==> src/rtl/hc40103.sv <==
// 8-bit presettable synchronous down-counter, 74HC40103 pin-compatible.
// Ports keep the device pin numbering; the supply pins p8/p16 have no port.
module hc40103 (
    input  logic p1,   // clock
    input  logic p2,   // MR, synchronous reset, active-high
    input  logic p3,   // TE, terminal enable, active-low
    input  logic p4,   // P0 (LSB)
    input  logic p5,   // P1
    input  logic p6,   // P2
    input  logic p7,   // P3
    input  logic p9,   // PL, synchronous parallel load, active-low
    input  logic p10,  // P4
    input  logic p11,  // P5
    input  logic p12,  // P6
    input  logic p13,  // P7 (MSB)
    input  logic p15,  // PE, synchronous preset enable, active-low
    output logic p14   // TC, terminal count, active-low
);

    logic [7:0] r_cnt = 8'hFF;
    logic [7:0] w_preset;

    assign w_preset = {p13, p12, p11, p10, p7, p6, p5, p4};

    // PL and PE both load the preset; PL only differs in ignoring TE, which
    // the load path never looks at anyway, so the two share one branch.
    always_ff @(posedge p1) begin
        if (p2) begin
            r_cnt <= 8'hFF;
        end else if (!p9 || !p15) begin
            r_cnt <= w_preset;
        end else if (!p3) begin
            r_cnt <= r_cnt - 8'd1;
        end
    end

    assign p14 = ~((r_cnt == 8'h00) && !p3);

endmodule

==> config.mk <==
export PLATFORM = ihp-sg13g2
export DESIGN_NAME = hc40103
export DESIGN_NICKNAME = d
export VERILOG_FILES = /design/src/rtl/hc40103.sv
export SDC_FILE = /design/constraint.sdc
export NUM_CORES = 1
export LEC_CHECK = 0
export BUFFER_PORTS_ARGS = -buffer_cell sg13g2_buf_4
export CORE_AREA = 18 18 81 84
export DETAILED_ROUTE_END_ITERATION = 10
export DIE_AREA = 0 0 99 102
export PLACE_DENSITY = 0.46
export SYNTH_ARGS = -nofsm -noshare
export SYNTH_HDL_FRONTEND = slang
export SYNTH_SLANG_ARGS = --single-unit
==> constraint.sdc <==
create_clock -name p1 -period 2.1 [get_ports p1]
set_input_delay 0.315 -clock p1 [delete_from_list [all_inputs] [get_ports p1]]
set_output_delay 0.315 -clock p1 [all_outputs]
set_load 0.05 [all_outputs]
==> ihp-sg13g2_excerpts/config.mk <==
# Some lines of ihp-sg13g2/config.mk
# A value set with ?= is a default, which the design's own settings replace.
export DONT_USE_CELLS += \
sg13g2_lgcp_1 \
sg13g2_sighold \
sg13g2_slgcp_1 \
sg13g2_dfrbp_2
export IO_PLACER_V ?= Metal2
export IO_PLACER_H ?= Metal3
export CORE_MARGIN ?= 17.5
export PLACE_DENSITY ?= 0.65
export MIN_ROUTING_LAYER    ?= Metal2
export MAX_ROUTING_LAYER    ?= Metal5
==> ihp-sg13g2_excerpts/tech.lef <==
# Some lines of ihp-sg13g2/lef/sg13g2_tech.lef
LAYER Metal1
  TYPE ROUTING ;
  DIRECTION HORIZONTAL ;
  PITCH 0.42 ;
  WIDTH 0.16 ;
END Metal1
LAYER Metal2
  TYPE ROUTING ;
  DIRECTION VERTICAL ;
  PITCH 0.48 ;
  WIDTH 0.20 ;
END Metal2
LAYER Metal3
  TYPE ROUTING ;
  DIRECTION HORIZONTAL ;
  PITCH 0.42 ;
  WIDTH 0.20 ;
END Metal3
LAYER Metal4
  TYPE ROUTING ;
  DIRECTION VERTICAL ;
  PITCH 0.48 ;
  WIDTH 0.20 ;
END Metal4
LAYER Metal5
  TYPE ROUTING ;
  DIRECTION HORIZONTAL ;
  PITCH 0.42 ;
  WIDTH 0.20 ;
END Metal5
# Some lines of ihp-sg13g2/lef/sg13g2_stdcell.lef
SITE CoreSite
  CLASS CORE ;
  SIZE 0.48 BY 3.78 ;
END CoreSite
==> ihp-sg13g2_excerpts/setRC.tcl <==
# Some lines of ihp-sg13g2/setRC.tcl
# kohm/um and pF/um, for estimates until the routed wires are extracted.
set_layer_rc -layer Metal2 -resistance 2.53519E-03 -capacitance 1.69121E-04
set_layer_rc -layer Metal3 -resistance 1.54329E-03 -capacitance 1.82832E-04
set_layer_rc -layer Metal4 -resistance 6.31424E-04 -capacitance 1.66454E-04
set_layer_rc -layer Metal5 -resistance 6.84051E-04 -capacitance 8.57431E-05
set_wire_rc -signal -resistance 2.07259E-03 -capacitance 1.73072E-04
set_wire_rc -clock -resistance 2.48603E-03 -capacitance 1.44812E-04
==> ihp-sg13g2_excerpts/cells.lib <==
/* Excerpt of the cell library that the flow read, with its values unchanged. Cells: for some kinds
   of gate, the type with the most total area after synthesis (run 1). Some cells of the worst setup
   path after layout (run 1) are included. Delay tables are given for some arcs of that path, cut to
   the rows and columns near its slews and loads. Further tables are examples, with their first few
   index points only. Everything else is left out. */
/* ihp-sg13g2/lib/sg13g2_stdcell_typ_1p20V_25C.lib */
library (sg13g2_stdcell_typ_1p20V_25C) {
  delay_model : table_lookup;
  capacitive_load_unit (1,pf);
  leakage_power_unit : "1pW";
  time_unit : "1ns";
  voltage_unit : "1V";
  input_threshold_pct_fall : 50;
  input_threshold_pct_rise : 50;
  nom_temperature : 25;
  nom_voltage : 1.2;
  output_threshold_pct_fall : 50;
  output_threshold_pct_rise : 50;
  slew_lower_threshold_pct_fall : 20;
  slew_lower_threshold_pct_rise : 20;
  slew_upper_threshold_pct_fall : 80;
  slew_upper_threshold_pct_rise : 80;
  operating_conditions (sg13g2_stdcell_typ_1p20V_25C) {
    process : 1;
    temperature : 25;
    voltage : 1.2;
  }
  lu_table_template (TIMING_DELAY_7x7ds1) {
    variable_1 : input_net_transition;
    variable_2 : total_output_net_capacitance;
  }
  power_lut_template (passive_POWER_7x1ds1) {
    variable_1 : input_transition_time;
  }
  cell (sg13g2_a221oi_1) {
    area : 14.5152;
    cell_leakage_power : 157.856;
    pin (Y) {
      direction : "output";
      function : "!((A1*A2)+(B1*B2)+C1)";
      max_capacitance : 0.3;
    }
    pin (A1) {
      direction : "input";
      capacitance : 0.00296655;
      rise_capacitance : 0.00294125;
      fall_capacitance : 0.00299185;
    }
    pin (A2) {
      direction : "input";
      capacitance : 0.00300247;
      rise_capacitance : 0.00305076;
      fall_capacitance : 0.00295419;
    }
    pin (B1) {
      direction : "input";
      capacitance : 0.00292453;
      rise_capacitance : 0.00291621;
      fall_capacitance : 0.00293285;
    }
    pin (B2) {
      direction : "input";
      capacitance : 0.00302059;
      rise_capacitance : 0.00308525;
      fall_capacitance : 0.00295594;
    }
    pin (C1) {
      direction : "input";
      capacitance : 0.0028559;
      rise_capacitance : 0.00293337;
      fall_capacitance : 0.00277843;
    }
  }
  cell (sg13g2_buf_4) {
    area : 14.5152;
    pin (X) {
      direction : "output";
      function : "A";
      max_capacitance : 1.2;
      timing () {
        related_pin : "A";
        timing_sense : positive_unate;
        timing_type : combinational;
        cell_fall (TIMING_DELAY_7x7ds1) {
          index_1 ("0.0186, 0.0966");
          index_2 ("0.001, 0.0936");
          values ( \
            "0.0624446, 0.126646", \
            "0.0998451, 0.165055" \
          );
        }
      }
    }
    pin (A) {
      direction : "input";
      capacitance : 0.00370215;
      rise_capacitance : 0.0038592;
      fall_capacitance : 0.00354511;
    }
  }
  cell (sg13g2_dfrbpq_1) {
    area : 48.9888;
    cell_leakage_power : 510.516;
    pin (Q) {
      direction : "output";
      function : "IQ";
      max_capacitance : 0.3;
      timing () {
        related_pin : "CLK";
        timing_sense : non_unate;
        timing_type : rising_edge;
        cell_fall (TIMING_DELAY_7x7ds1) {
          index_1 ("0.0186, 0.0966");
          index_2 ("0.001, 0.0234, 0.039, 0.0648");
          values ( \
            "0.154285, 0.209118, 0.243731, 0.300859", \
            "0.191894, 0.246853, 0.281603, 0.338701" \
          );
        }
      }
    }
    pin (CLK) {
      direction : "input";
      capacitance : 0.00276968;
      rise_capacitance : 0.00296935;
      fall_capacitance : 0.00253673;
      internal_power () {
        rise_power (passive_POWER_7x1ds1) {
          index_1 ("0.0186, 0.0966, 0.174");
          values ( \
            "0.0110468, 0.0106605, 0.0106869" \
          );
        }
      }
    }
    pin (D) {
      direction : "input";
      capacitance : 0.00141962;
      rise_capacitance : 0.00140953;
      fall_capacitance : 0.00142972;
    }
    pin (RESET_B) {
      direction : "input";
      capacitance : 0.00508666;
      rise_capacitance : 0.00509659;
      fall_capacitance : 0.00507838;
    }
    ff (IQ,IQN) {
      clear : "RESET_B'";
      clocked_on : "CLK";
      next_state : "D";
    }
  }
  cell (sg13g2_nand2b_1) {
    area : 9.072;
    cell_leakage_power : 128.618;
    pin (Y) {
      direction : "output";
      function : "!(!A_N*B)";
      max_capacitance : 0.3;
    }
    pin (A_N) {
      direction : "input";
      capacitance : 0.00224218;
      rise_capacitance : 0.0022721;
      fall_capacitance : 0.00221226;
    }
    pin (B) {
      direction : "input";
      capacitance : 0.00302537;
      rise_capacitance : 0.00314371;
      fall_capacitance : 0.00290704;
    }
  }
  cell (sg13g2_nor3_1) {
    area : 9.072;
    cell_leakage_power : 95.0841;
    pin (Y) {
      direction : "output";
      function : "!(A+B+C)";
      max_capacitance : 0.3;
    }
    pin (A) {
      direction : "input";
      capacitance : 0.00301098;
      rise_capacitance : 0.00297013;
      fall_capacitance : 0.00305182;
    }
    pin (B) {
      direction : "input";
      capacitance : 0.00302226;
      rise_capacitance : 0.00301265;
      fall_capacitance : 0.00303188;
    }
    pin (C) {
      direction : "input";
      capacitance : 0.00289876;
      rise_capacitance : 0.00297618;
      fall_capacitance : 0.00282134;
    }
  }
  cell (sg13g2_or2_1) {
    area : 9.072;
    pin (X) {
      direction : "output";
      function : "(A+B)";
      max_capacitance : 0.3;
      timing () {
        related_pin : "A";
        timing_sense : positive_unate;
        timing_type : combinational;
        cell_fall (TIMING_DELAY_7x7ds1) {
          index_1 ("0.0186, 0.0966");
          index_2 ("0.001, 0.0234");
          values ( \
            "0.0927283, 0.157376", \
            "0.122088, 0.187558" \
          );
        }
      }
    }
    pin (A) {
      direction : "input";
      capacitance : 0.00246875;
      rise_capacitance : 0.0024593;
      fall_capacitance : 0.00247819;
    }
    pin (B) {
      direction : "input";
      capacitance : 0.00229712;
      rise_capacitance : 0.00234896;
      fall_capacitance : 0.00224527;
    }
  }
  cell (sg13g2_or2_2) {
    area : 10.8864;
    pin (X) {
      direction : "output";
      function : "(A+B)";
      max_capacitance : 0.6;
      timing () {
        related_pin : "B";
        timing_sense : positive_unate;
        timing_type : combinational;
        cell_fall (TIMING_DELAY_7x7ds1) {
          index_1 ("0.0186, 0.0966");
          index_2 ("0.001, 0.0468, 0.078");
          values ( \
            "0.114227, 0.192783, 0.230313", \
            "0.148559, 0.22736, 0.2652" \
          );
        }
      }
    }
    pin (A) {
      direction : "input";
      capacitance : 0.00245609;
      rise_capacitance : 0.00244437;
      fall_capacitance : 0.00246782;
    }
    pin (B) {
      direction : "input";
      capacitance : 0.00228363;
      rise_capacitance : 0.00233603;
      fall_capacitance : 0.00223122;
    }
  }
  cell (sg13g2_or4_1) {
    area : 14.5152;
    cell_leakage_power : 124.109;
    pin (X) {
      direction : "output";
      function : "(A+B+C+D)";
      max_capacitance : 0.3;
      timing () {
        related_pin : "A";
        timing_sense : positive_unate;
        timing_type : combinational;
        cell_fall (TIMING_DELAY_7x7ds1) {
          index_1 ("0.0186, 0.0966");
          index_2 ("0.001, 0.0234");
          values ( \
            "0.186325, 0.273292", \
            "0.21251, 0.299456" \
          );
        }
      }
    }
    pin (A) {
      direction : "input";
      capacitance : 0.00258785;
      rise_capacitance : 0.00260102;
      fall_capacitance : 0.00257468;
    }
    pin (B) {
      direction : "input";
      capacitance : 0.00249715;
      rise_capacitance : 0.00253225;
      fall_capacitance : 0.00246206;
    }
    pin (C) {
      direction : "input";
      capacitance : 0.00246439;
      rise_capacitance : 0.00251537;
      fall_capacitance : 0.00241342;
    }
    pin (D) {
      direction : "input";
      capacitance : 0.00238229;
      rise_capacitance : 0.00248657;
      fall_capacitance : 0.00227801;
    }
  }
}
Word level (Yosys, flattened, before mapping):

Index checks and enable logic that the tools add are counted.

* bitwise operators: 1
* add/subtract/negate cells: 1
* reduce and logical (&&, ||, !) cells: 6
* equal/unequal tests: 1
* mux-type cells: 2

Operators with widths (number)
* 2-to-1 mux 8 bit: 2
* zero test 8 bit: 1
* subtractor 8 x 1 -> 8 bit, second input constant: 1
* zero test 1 bit: 3
* != test 2 x 1 -> 1 bit, second input constant: 1
* logical AND 1 bit: 1
* logical OR 1 bit: 1
* inverter 1 bit: 1

* output and inout port bits: 1
* logic and storage cells: 12
* bits in registers: 8

Longest topological paths before layout:

Gate-level depths: netlist (run 1).

* depth after elaboration: 3
* mapped depth: 4
* depth with buffers taken out: 3

Worst setup path before layout (run 1):

OpenSTA, ideal clock, no wires.

* kind: input -> output
* start: input port p3
* end: output port p14
* slack: 1004 ps
* data arrival time: 781 ps
* cell stages on the path: 3
* buffers on the path: 0
* path through: or4_1 > or2_1 > or2_2

* cells in the longest elaborated chain, start to end: 3

RTL lines
* start: declaration: line 6 `input logic p3,`
* zero test 1 bit: line 37 `assign p14 = ~((r_cnt == 8'h00) && !p3);`
* logical AND 1 bit: line 37
* inverter 1 bit: line 37
* end: declaration: line 17 `output logic p14`

Every way passes these cells.

Final worst setup path (run 1):

* start: register r_cnt[3]
* end: output port p14

* cells in the longest elaborated chain, start to end: 3

RTL lines
* start: declaration: line 20 `logic [7:0] r_cnt = 8'hFF;`
* start signal: assignment: line 31 `r_cnt <= w_preset;`
* start signal: assignment: line 33 `r_cnt <= r_cnt - 8'd1;`
* zero test 8 bit: line 37
* logical AND 1 bit: line 37
* inverter 1 bit: line 37

Every way passes these cells.

Use of the excerpt's cells after synthesis (run 1):

Instances and area
* dfrbpq_1: number 8, area 391.9 sq um
* a221oi_1: number 4, area 58.1 sq um
* nor3_1: number 6, area 54.4 sq um
* nand2b_1: number 5, area 45.4 sq um
* or4_1: number 3, area 43.5 sq um
* or2_1: number 2, area 18.1 sq um
* or2_2: number 1, area 10.9 sq um
* other types (17): number 31, area 308.4 sq um
* all cells: number 60, area 930.7 sq um

Worst setup path after layout (run 1), arc by arc:

Extracted parasitics: loads include the wires, and delays are computed at the effective capacitance, not at the whole load.

* kind: register -> output
* launch clock arrival: 0.1558 ns

Arc by arc
* dfrbpq_1: pins CLK -> Q, edge in and out rise -> fall, wire delay to the input 0.0000 ns, input slew 0.0494 ns, fanout 6, output load 0.0241 pF, cell delay 0.2252 ns, output arrival 0.3810 ns
* or4_1: pins A -> X, edge in and out fall -> fall, wire delay to the input 0.0004 ns, input slew 0.0797 ns, fanout 4, output load 0.0143 pF, cell delay 0.2583 ns, output arrival 0.6398 ns
* or2_1: pins A -> X, edge in and out fall -> fall, wire delay to the input 0.0002 ns, input slew 0.0782 ns, fanout 2, output load 0.0078 pF, cell delay 0.1348 ns, output arrival 0.7747 ns
* or2_2: pins B -> X, edge in and out fall -> fall, wire delay to the input 0.0001 ns, input slew 0.0408 ns, fanout 1, output load 0.0050 pF, cell delay 0.1309 ns, output arrival 0.9057 ns
* buf_4: pins A -> X, edge in and out fall -> fall, wire delay to the input 0.0000 ns, input slew 0.0360 ns, fanout 1, output load 0.0521 pF, cell delay 0.1059 ns, output arrival 1.0116 ns

* data arrival time: 1.0123 ns
* required time: 1.7850 ns
* slack: 0.7727 ns

==> reports/metrics.csv, run 1 <==
metric,value,unit
clk_latency,0.16,ns
h-tree-depth,1,
clock_sinks,8,
routed_wl,1.76,mm
crit_chain,"or4_1, or2_1, or2_2, buf_4",
setup_viol,0,
startpoint_type,flip-flop,
ys_types,24,
dp_hpwl,1.44,mm
tightest_slew,0.270,ns
crit_type,reg -> out,
drive_gt1_frac,0.214,
overflow,0,
largest_register_ffs,8,
critPathMaxFanout,6,
critPathSlowestCell,or4_1,
syn_area,931,sq um
rsz0062_at_grt,no,
ant_nets,0,
vias_per_cell,5.79,
vias,486,
design_area,1200,sq um
crit_required,1.78,ns
synth_flop_cell,dfrbpq_1,
arrival,1.01,ns
coreArea,4010,sq um
grt_antenna_before_repair,0,
end_kind,output pin,
reg2reg_from,r_cnt[3],
final_core_util,0.300,
worst_path_largest_cell_delay,0.26,ns
reg2reg_depth,3,
die_height,102,um
post-cts-setup-buffer-count,0,
clkTransAtPathRegs,0.05,ns
insertedDiodeCount,0,
placed_cell_area,1170,sq um
rrSetupSlack,1.21,ns
drv_slew,0,
timing.hold.ws,0.346,ns
drv_fanout,0,
holdPathStages,2,
first_iter_violations,31,
ctsHoldBuffers,0,
powerDensity,256,nW/um^2
ir_drop,1200,uV
start_util,0.232,
fin_crit,1.33,ns
yosys_register_bits,8,
row_count,17,
reg_top3,r_cnt x8,
fillers,291,
portBuffers,13,
grt_start_max_net_pins,9,
drcViolationCount,0,
fin_nets,99,
grt.total_usage,0.0278,
grt_pass1_vias,527,
fp.dieW,99,um
post-route-period-util,0.632,
holdPathEnd,r_cnt[4],
fin_worst_skew,0.00335,ns
io_pins,14,
critPathBufInv,1,
grt_pass1_wl,3.02,mm
power_leakage,177,nW
ys.warnings.count,1,
routedWlPerCell,20.9,um
fmax,753,MHz
gp_congestion,0.469,
dr.pass1.iters,4,
hold_path.class,reg -> reg,
top_register,r_cnt,
die_area,10100,sq um
setup-tns-final,0,ns
outcome,completed,
cts_buffers,3,
area_growth,29.0,%
hold_viol,0,
post_cts_resized,0,
cts_tree,built,
hp-start,r_cnt[4],
r2r_end,r_cnt[7],
cap_violations,0,
syn_inst,60,
avgSynthCellArea,15.5,sq um
tap_cells,0,
cts_buffer_depth,2,
yosysSeqAreaShare,0.421,
crit_family,simple AND/OR/NAND/NOR gates,
slew_headroom,0.892,
ctsRootBufferMaster,buf_2,
[cells in the mapped netlist, types with 2 or more instances]
cell | instances | area, sq um
dfrbpq_1 | 8 | 392
nor2_1 | 7 | 50.8
nor3_1 | 6 | 54.4
nand2b_1 | 5 | 45.4
a221oi_1 | 4 | 58.1
nor4_1 | 4 | 43.5
or4_1 | 3 | 43.5
a22oi_1 | 2 | 21.7
buf_2 | 2 | 18.1
o21ai_1 | 2 | 18.1
or2_1 | 2 | 18.1
or3_1 | 2 | 25.4
xnor2_1 | 2 | 29.0
[layout make-up]
type                       instances  area [sq um]  area share
multi-input combinational         47           501       0.417
sequential                         8           392       0.326
timing repair buffer              17           218       0.181
tie                                8          58.1      0.0483
clock buffer                       3          27.2      0.0227
inverter                           1          5.44     0.00453
[worst register-to-register path: cells and delay by family (launching register included)]
family	cells	stage delay [ns]
simple gates	2	0.39
compound gates	1	0.13
flops	1	0.23
[where the power goes]
group	total (mW)	switching (mW)	internal, mW
registers	0.210	0.00621	0.204
logic	0.0364	0.0154	0.0209
clock network	0.0615	0.0331	0.0282
total	0.308	0.0548	0.253
[layer usage]
metal	GRT usage	vias up	routed length [um]
Metal5	0	-	0
Metal4	0	0	21
Metal3	0.0483	6	884
Metal2	0.0644	209	853
Metal1	-	271	-
[stage by stage]
stage | cells | power [mW] | setup WS [ns]
3_5_place_dp | 81 | 0.248 | 0.873
4_1_cts | 84 | 0.312 | 0.760
2_1_floorplan | 67 | 0.230 | 1.00
5_1_grt | 84 | 0.327 | 0.699
6_report | 84 | 0.308 | 0.773
3_3_place_gp | 81 | 0.248 | 0.875
[logic make-up after synthesis]
logic type	share of synthesized area
DFF	0.421
AOI/OAI and AO/OA	0.129
xor gates and xnor gates	0.0312
other	0.00780
and+or+nand+nor	0.359
muxes	0.0195
buffers and inverters	0.0331
[layout by cell type, fill, tap and decap left out]
cell,instances
xnor2_1,2
nand2b_1,5
a221oi_1,4
nand4_1,1
or2_1,2
tiehi,8
or4_1,3
nor4_1,4
mux2_1,1
a22oi_1,2
buf_4,13
o21ai_1,2
buf_1,4
or3_1,2
or2_2,1
nand2_1,1
nor3_1,6
a21o_1,1
inv_1,1
dfrbpq_1,8
nand3b_1,1
nor2_1,7
buf_2,3
nand2_2,1
a21oi_1,1
[worst max-delay path by stage]
stage               startpoint  slack [ns]   to  depth (start not counted)
finish                r_cnt[3]        0.77  p14                          4
global route          r_cnt[3]        0.70  p14                          4
CTS                   r_cnt[3]        0.76  p14                          4
detailed placement          p3        0.87  p14                          5
global placement            p3        0.88  p14                          5
floorplan                   p3        1.00  p14                          3
No activity file was read; power rests on OpenSTA's default activity.
==> inputs of run 2 (changes only) <==
--- a/config.mk
+++ b/config.mk
@@ -9,7 +9,7 @@
 export CORE_AREA = 18 18 81 84
 export DETAILED_ROUTE_END_ITERATION = 10
 export DIE_AREA = 0 0 99 102
-export PLACE_DENSITY = 0.46
+export PLACE_DENSITY = 0.48
 export SYNTH_ARGS = -nofsm -noshare
 export SYNTH_HDL_FRONTEND = slang
 export SYNTH_SLANG_ARGS = --single-unit
==> constraint.sdc (replaced) <==
create_clock -name p1 -period 1.1 [get_ports p1]
set_input_delay 0.165 -clock p1 [delete_from_list [all_inputs] [get_ports p1]]
set_output_delay 0.165 -clock p1 [all_outputs]
set_load 0.05 [all_outputs]
==> run 2 against run 1 <==
Register-to-register slack lost 1.1 ns. Sequential power grew 92%. Final cell count grew 6.0%. Routed wire length shrank 1.2%. Power grew 94%. Count of clock-buffer cells in the layout is the same. Non-clock buffer count grew 5. Sequential cell count is the same. Sequential share of layout area shrank 0.50 points. First-iteration DRC count shrank 3.2%. Clock power grew 92%. Cell area grew 4.8%.
==> reports/metrics.csv, run 2 (synthesis results as in run 1) <==
metric,value,unit,change
ir_drop,1660,uV,was 1200 uV
portBuffers,13,,unchanged
post-place-ws,0.108,ns,was 0.873 ns
start_util,0.232,,unchanged
holdPathEnd,r_cnt[6],,was r_cnt[4]
fmax,930,MHz,
design_area,1260,sq um,was 1200 sq um
io_pins,14,,unchanged
overflow,0,,unchanged
crit_type,reg -> out,,unchanged
wl_metal3,883,um,was 884 um
grt_pass1_vias,538,,was 527
critPathSlowestCell,or4_1,,unchanged
layout_commonest_cell,buf_4,,unchanged
fin_nets,104,,was 99
tap_cells,0,,unchanged
hp-start,p12,,was r_cnt[4]
ctsRootBufferMaster,buf_2,,unchanged
fin_worst_skew,0.00190,ns,was 0.00335 ns
arrival,0.91,ns,was 1.01 ns
rsz0062_at_grt,yes,,was no
routed_wl,1.74,mm,was 1.76 mm
slew_headroom,0.886,,was 0.892
route.metal4.wl,4,um,was 21 um
outcome,completed,,unchanged
top_register,r_cnt,,unchanged
die_height,102,um,unchanged
row_count,17,,unchanged
area_growth,35.3,%,was 29.0%
tightest_slew,0.286,ns,was 0.270 ns
drcViolationCount,0,,unchanged
first_iter_violations,30,,was 31
fp.dieW,99,um,unchanged
worst_path_largest_cell_delay,0.21,ns,was 0.26 ns
largest_register_ffs,8,,unchanged
crit_cells,4,,unchanged
rrSetupSlack,0.14,ns,was 1.21 ns
vias,497,,was 486
drt-metal2-wl,850,um,was 853 um
cts_buffers,3,,unchanged
grt_antenna_before_repair,0,,unchanged
r2r_end,r_cnt[6],,was r_cnt[7]
drv_fanout,0,,unchanged
cts_buffer_depth,2,,unchanged
critPathBufInv,1,,unchanged
routedWlPerCell,19.5,um,was 20.9 um
crit_family,simple AND/OR/NAND/NOR gates,,unchanged
reg2reg_from,r_cnt[0],,was r_cnt[3]
timing.hold.ws,0.223,ns,was 0.346 ns
hold_viol,0,,unchanged
mostFrequentLayoutCells,"12 x buf_4, 9 x buf_1, 8 x tiehi, 7 x nor2_1, 7 x dfrbpq_2",,"was 13 x buf_4, 8 x dfrbpq_1, 8 x tiehi, 7 x nor2_1, 6 x nor3_1"
ant_nets,0,,unchanged
coreArea,4010,sq um,unchanged
worst_slack,0.0252,ns,was 0.773 ns
crit_chain,"or4_1, or2_1, or2_2, buf_8",,"was or4_1, or2_1, or2_2, buf_4"
startpoint_type,flip-flop,,unchanged
grt.total_usage,0.0292,,was 0.0278
cts_tree,built,,unchanged
power_leakage,176,nW,was 177 nW
grt_start_max_net_pins,9,,unchanged
setup_viol,0,,unchanged
drive_gt1_frac,0.281,,was 0.214
insertedDiodeCount,0,,unchanged
reg2reg_depth,4,,was 3
cap_violations,0,,unchanged
fin_crit,1.07,ns,
critPathMaxFanout,2,,was 6
dp_hpwl,1.38,mm,was 1.44 mm
crit_required,0.94,ns,was 1.78 ns
hold_path.class,in -> reg,,was reg -> reg
clkTransAtPathRegs,0.05,ns,about the same
die_area,10100,sq um,unchanged
clock_sinks,8,,unchanged
clk_latency,0.16,ns,about the same
end_kind,output pin,,unchanged
ctsHoldBuffers,0,,unchanged
placed_cell_area,1180,sq um,was 1170 sq um
holdPathStages,3,,was 2
reg_top3,r_cnt x8,,unchanged
vias_per_cell,5.58,,was 5.79
dr.pass1.iters,4,,unchanged
gp_congestion,0.492,,was 0.469
drv_slew,0,,unchanged
powerDensity,475,nW/um^2,was 256 nW/um^2
post-route-period-util,0.977,,
h-tree-depth,1,,unchanged
grt_pass1_wl,3.09,mm,was 3.02 mm
-- run 2: cell count changes in the layout (fill, tap and decap cells not counted) --
cell,delta
buf_1,+5
buf_4,-1
buf_8,+1
dfrbpq_1,-7
dfrbpq_2,+7
-- run 2: worst max-delay path by stage --
stage                   from   to  slack, ns
detailed placement  r_cnt[3]  p14       0.11
global route        r_cnt[5]  p14      -0.03
global placement    r_cnt[3]  p14       0.12
CTS                 r_cnt[5]  p14      0.005
finish              r_cnt[0]  p14       0.03
floorplan           r_cnt[3]  p14       0.18
-- run 2: report_power, final --
part	internal, mW	switching [mW]
sequential	0.395	0.00922
combinational	0.0426	0.0327
clock	0.0540	0.0642
-- run 2: cell type report --
| type | count | area, sq um |
|---|---|---|
| clock buffer | 3 | 27.2 |
| multi-input combinational | 47 | 501 |
| inverter | 1 | 5.44 |
| fill | 276 | 2750 |
| tie | 8 | 58.1 |
| timing repair buffer | 22 | 263 |
| sequential | 8 | 405 |
-- run 2: worst reg2reg max path, stage delays in order (launching register included) --
cell      delay (ns)
dfrbpq_2        0.19
buf_1           0.11
nor3_1          0.27
nand2b_1        0.11
a221oi_1        0.15
-- run 2: timing repair --
item,in CTS,in global routing
resized for setup,7,1
pin swaps,2,1
setup buffers,3,1
setup endpoints to repair,1,1
-- run 2: per-layer routing --
layer,part of all wire,GRT usage
Metal2,0.49,0.0677
Metal3,0.51,0.0505
Metal4,0.0023,0
Metal5,0,0
-- run 2: through the flow --
stage,util,power [mW],cells,TNS [ns]
after global routing,0.314,0.635,89,-0.0290
after global placement,0.295,0.475,82,0
final,0.314,0.598,89,0
after detailed placement,0.295,0.474,82,0
after CTS,0.312,0.605,88,0
after floorplan,-,0.439,67,0
==> inputs of run 3 (changes only) <==
--- a/config.mk
+++ b/config.mk
@@ -10,6 +10,7 @@
 export DETAILED_ROUTE_END_ITERATION = 10
 export DIE_AREA = 0 0 99 102
 export PLACE_DENSITY = 0.48
+export SETUP_SLACK_MARGIN = 0.2
 export SYNTH_ARGS = -nofsm -noshare
 export SYNTH_HDL_FRONTEND = slang
 export SYNTH_SLANG_ARGS = --single-unit
==> run 3 against run 2 <==
Power grew 4.5%. Setup slack lost 0.018 ns. Worst hold slack lost 0.016 ns. First-iteration DRC count grew 13%. Count of clock-buffer cells in the layout grew 1. Global-route usage grew 0.10 points. Core utilization grew 3.1 points. Fmax shrank 1.7%. Combinational power grew 18%. Clock power grew 15%. Critical path type unchanged.
==> reports/metrics.csv, run 3 (synthesis results as in run 1) <==
metric,value,unit,change
tightest_slew,0.155,ns,was 0.286 ns
ctsRootBufferMaster,buf_2,,unchanged
gp_congestion,0.486,,was 0.492
hold_viol,0,,unchanged
fin_crit,1.09,ns,was 1.07 ns
cts_buffers,3,,unchanged
holdPathEnd,r_cnt[4],,was r_cnt[6]
post-route-period-util,0.994,,was 0.977
worstSetupStartpoint,r_cnt[5],,was r_cnt[0]
end_kind,output pin,,unchanged
die_area,10100,sq um,unchanged
dp_hpwl,1.42,mm,was 1.38 mm
row_count,17,,unchanged
area_growth,48.7,%,was 35.3%
rrSetupSlack,0.19,ns,was 0.14 ns
reg_top3,r_cnt x8,,unchanged
clock_sinks,8,,unchanged
grt.total_usage,0.0302,,was 0.0292
dr.pass1.iters,3,,was 4
ant_nets,0,,unchanged
slew_headroom,0.938,,was 0.886
vias,532,,was 497
ctsHoldBuffers,0,,unchanged
final_core_util,0.345,,was 0.314
reg2reg_from,r_cnt[5],,was r_cnt[0]
first_iter_violations,34,,was 30
vias_per_cell,5.43,,was 5.58
crit_type,reg -> out,,unchanged
portBuffers,13,,unchanged
overflow,0,,unchanged
critPathMaxFanout,2,,unchanged
hold_path.class,in -> reg,,unchanged
drive_gt1_frac,0.337,,was 0.281
rsz0062_at_grt,yes,,unchanged
start_util,0.232,,unchanged
drv_slew,0,,unchanged
r2r_end,r_cnt[7],,was r_cnt[6]
insertedDiodeCount,0,,unchanged
routed_wl,2.08,mm,was 1.74 mm
fin_nets,112,,was 104
cts_tree,built,,unchanged
grt_pass1_vias,560,,was 538
arrival,0.93,ns,was 0.91 ns
routedWlPerCell,21.3,um,was 19.5 um
die_height,102,um,unchanged
h-tree-depth,1,,unchanged
grt_util_metal2,0.0738,,was 0.0677
grt_antenna_before_repair,0,,unchanged
fmax,915,MHz,was 930 MHz
cap_violations,0,,unchanged
power.total,625,uW,was 598 uW
grt_pass1_wl,3.23,mm,was 3.09 mm
hp-start,p10,,was p12
layout_commonest_cell,buf_1,,was buf_4
fin_worst_skew,0.00156,ns,was 0.00190 ns
fp.dieW,99,um,unchanged
startpoint_type,flip-flop,,unchanged
grt_start_max_net_pins,8,,was 9
tap_cells,0,,unchanged
holdPathStages,3,,unchanged
drcViolationCount,0,,unchanged
coreArea,4010,sq um,unchanged
top_register,r_cnt,,unchanged
reg2reg_depth,5,,was 4
metal4_usage,0,,unchanged
cts_buffer_depth,2,,unchanged
clkTransAtPathRegs,0.05,ns,about the same
outcome,completed,,unchanged
gr-usage-metal3,0.0494,,was 0.0505
power_leakage,168,nW,was 176 nW
powerDensity,451,nW/um^2,was 475 nW/um^2
mostFrequentLayoutCells,"13 x buf_1, 12 x buf_4, 8 x tiehi, 7 x nor2_1, 7 x buf_2",,"was 12 x buf_4, 9 x buf_1, 8 x tiehi, 7 x nor2_1, 7 x dfrbpq_2"
drv_fanout,0,,unchanged
setup_viol,0,,unchanged
ir_drop,3500,uV,was 1660 uV
crit_required,0.94,ns,about the same
largest_register_ffs,8,,unchanged
clk_latency,0.16,ns,about the same
grt-busiest-layer,Metal2,,unchanged
io_pins,14,,unchanged
## run 3: changes by cell type in the layout (fill, tap and decap cells not counted), moves of 2 or more
cell	delta
dfrbpq_2	-2
buf_1	+4
nor3_1	-2
nor4_1	-2
nor3_2	+2
dfrbpq_1	+2
buf_2	+4
nor4_2	+2
## run 3: worst max path at each step
stage	to	slack [ns]
floorplan	p14	0.20
finish	p14	0.007
global route	p14	-0.03
CTS	p14	0.01
global placement	p14	0.13
detailed placement	p14	0.13
## run 3: area by class of cell
cell class                 instances  area, sq um
clock buffer                       4         34.5
fill                             281         2630
inverter                           1         5.44
multi-input combinational         47          541
sequential                         8          401
tie                                8         58.1
timing repair buffer              30          345
## run 3: per-layer routing
metal,wire (um),vias up
Metal1,-,299
Metal2,1180,231
Metal3,891,2
Metal4,11,0
Metal5,0,-
## run 3: through the flow
step / TNS (ns) / setup slack, ns / std cells / area [sq um] / hold slack [ns]
2_1_floorplan: 0 / 0.204 / 67 / 983 / 0.303
3_3_place_gp: 0 / 0.133 / 82 / 1180 / 0.332
3_5_place_dp: 0 / 0.131 / 82 / 1180 / 0.338
4_1_cts: 0 / 0.0134 / 93 / 1290 / 0.204
5_1_grt: -0.0342 / -0.0342 / 98 / 1380 / 0.206
6_report: 0 / 0.00683 / 98 / 1380 / 0.206
## run 3: repair_timing
| item | in CTS | in global routing |
|---|---|---|
| pin swaps | 4 | 9 |
| setup buffers | 7 | 5 |
| gates resized for setup | 6 | 10 |
| setup endpoints to repair | 3 | 7 |
## run 3: where the power goes
part	total [mW]	internal [mW]	switching, mW
clock	0.136	0.0643	0.0714
sequential	0.400	0.393	0.00747
combinational	0.0892	0.0491	0.0401
total	0.625	0.506	0.119
## run 3: worst max-delay path, cell delays in order (launching register included)
cell and delay (ns):
dfrbpq_2 0.19, or4_1 0.21, or2_1 0.13, or2_2 0.14, buf_8 0.09
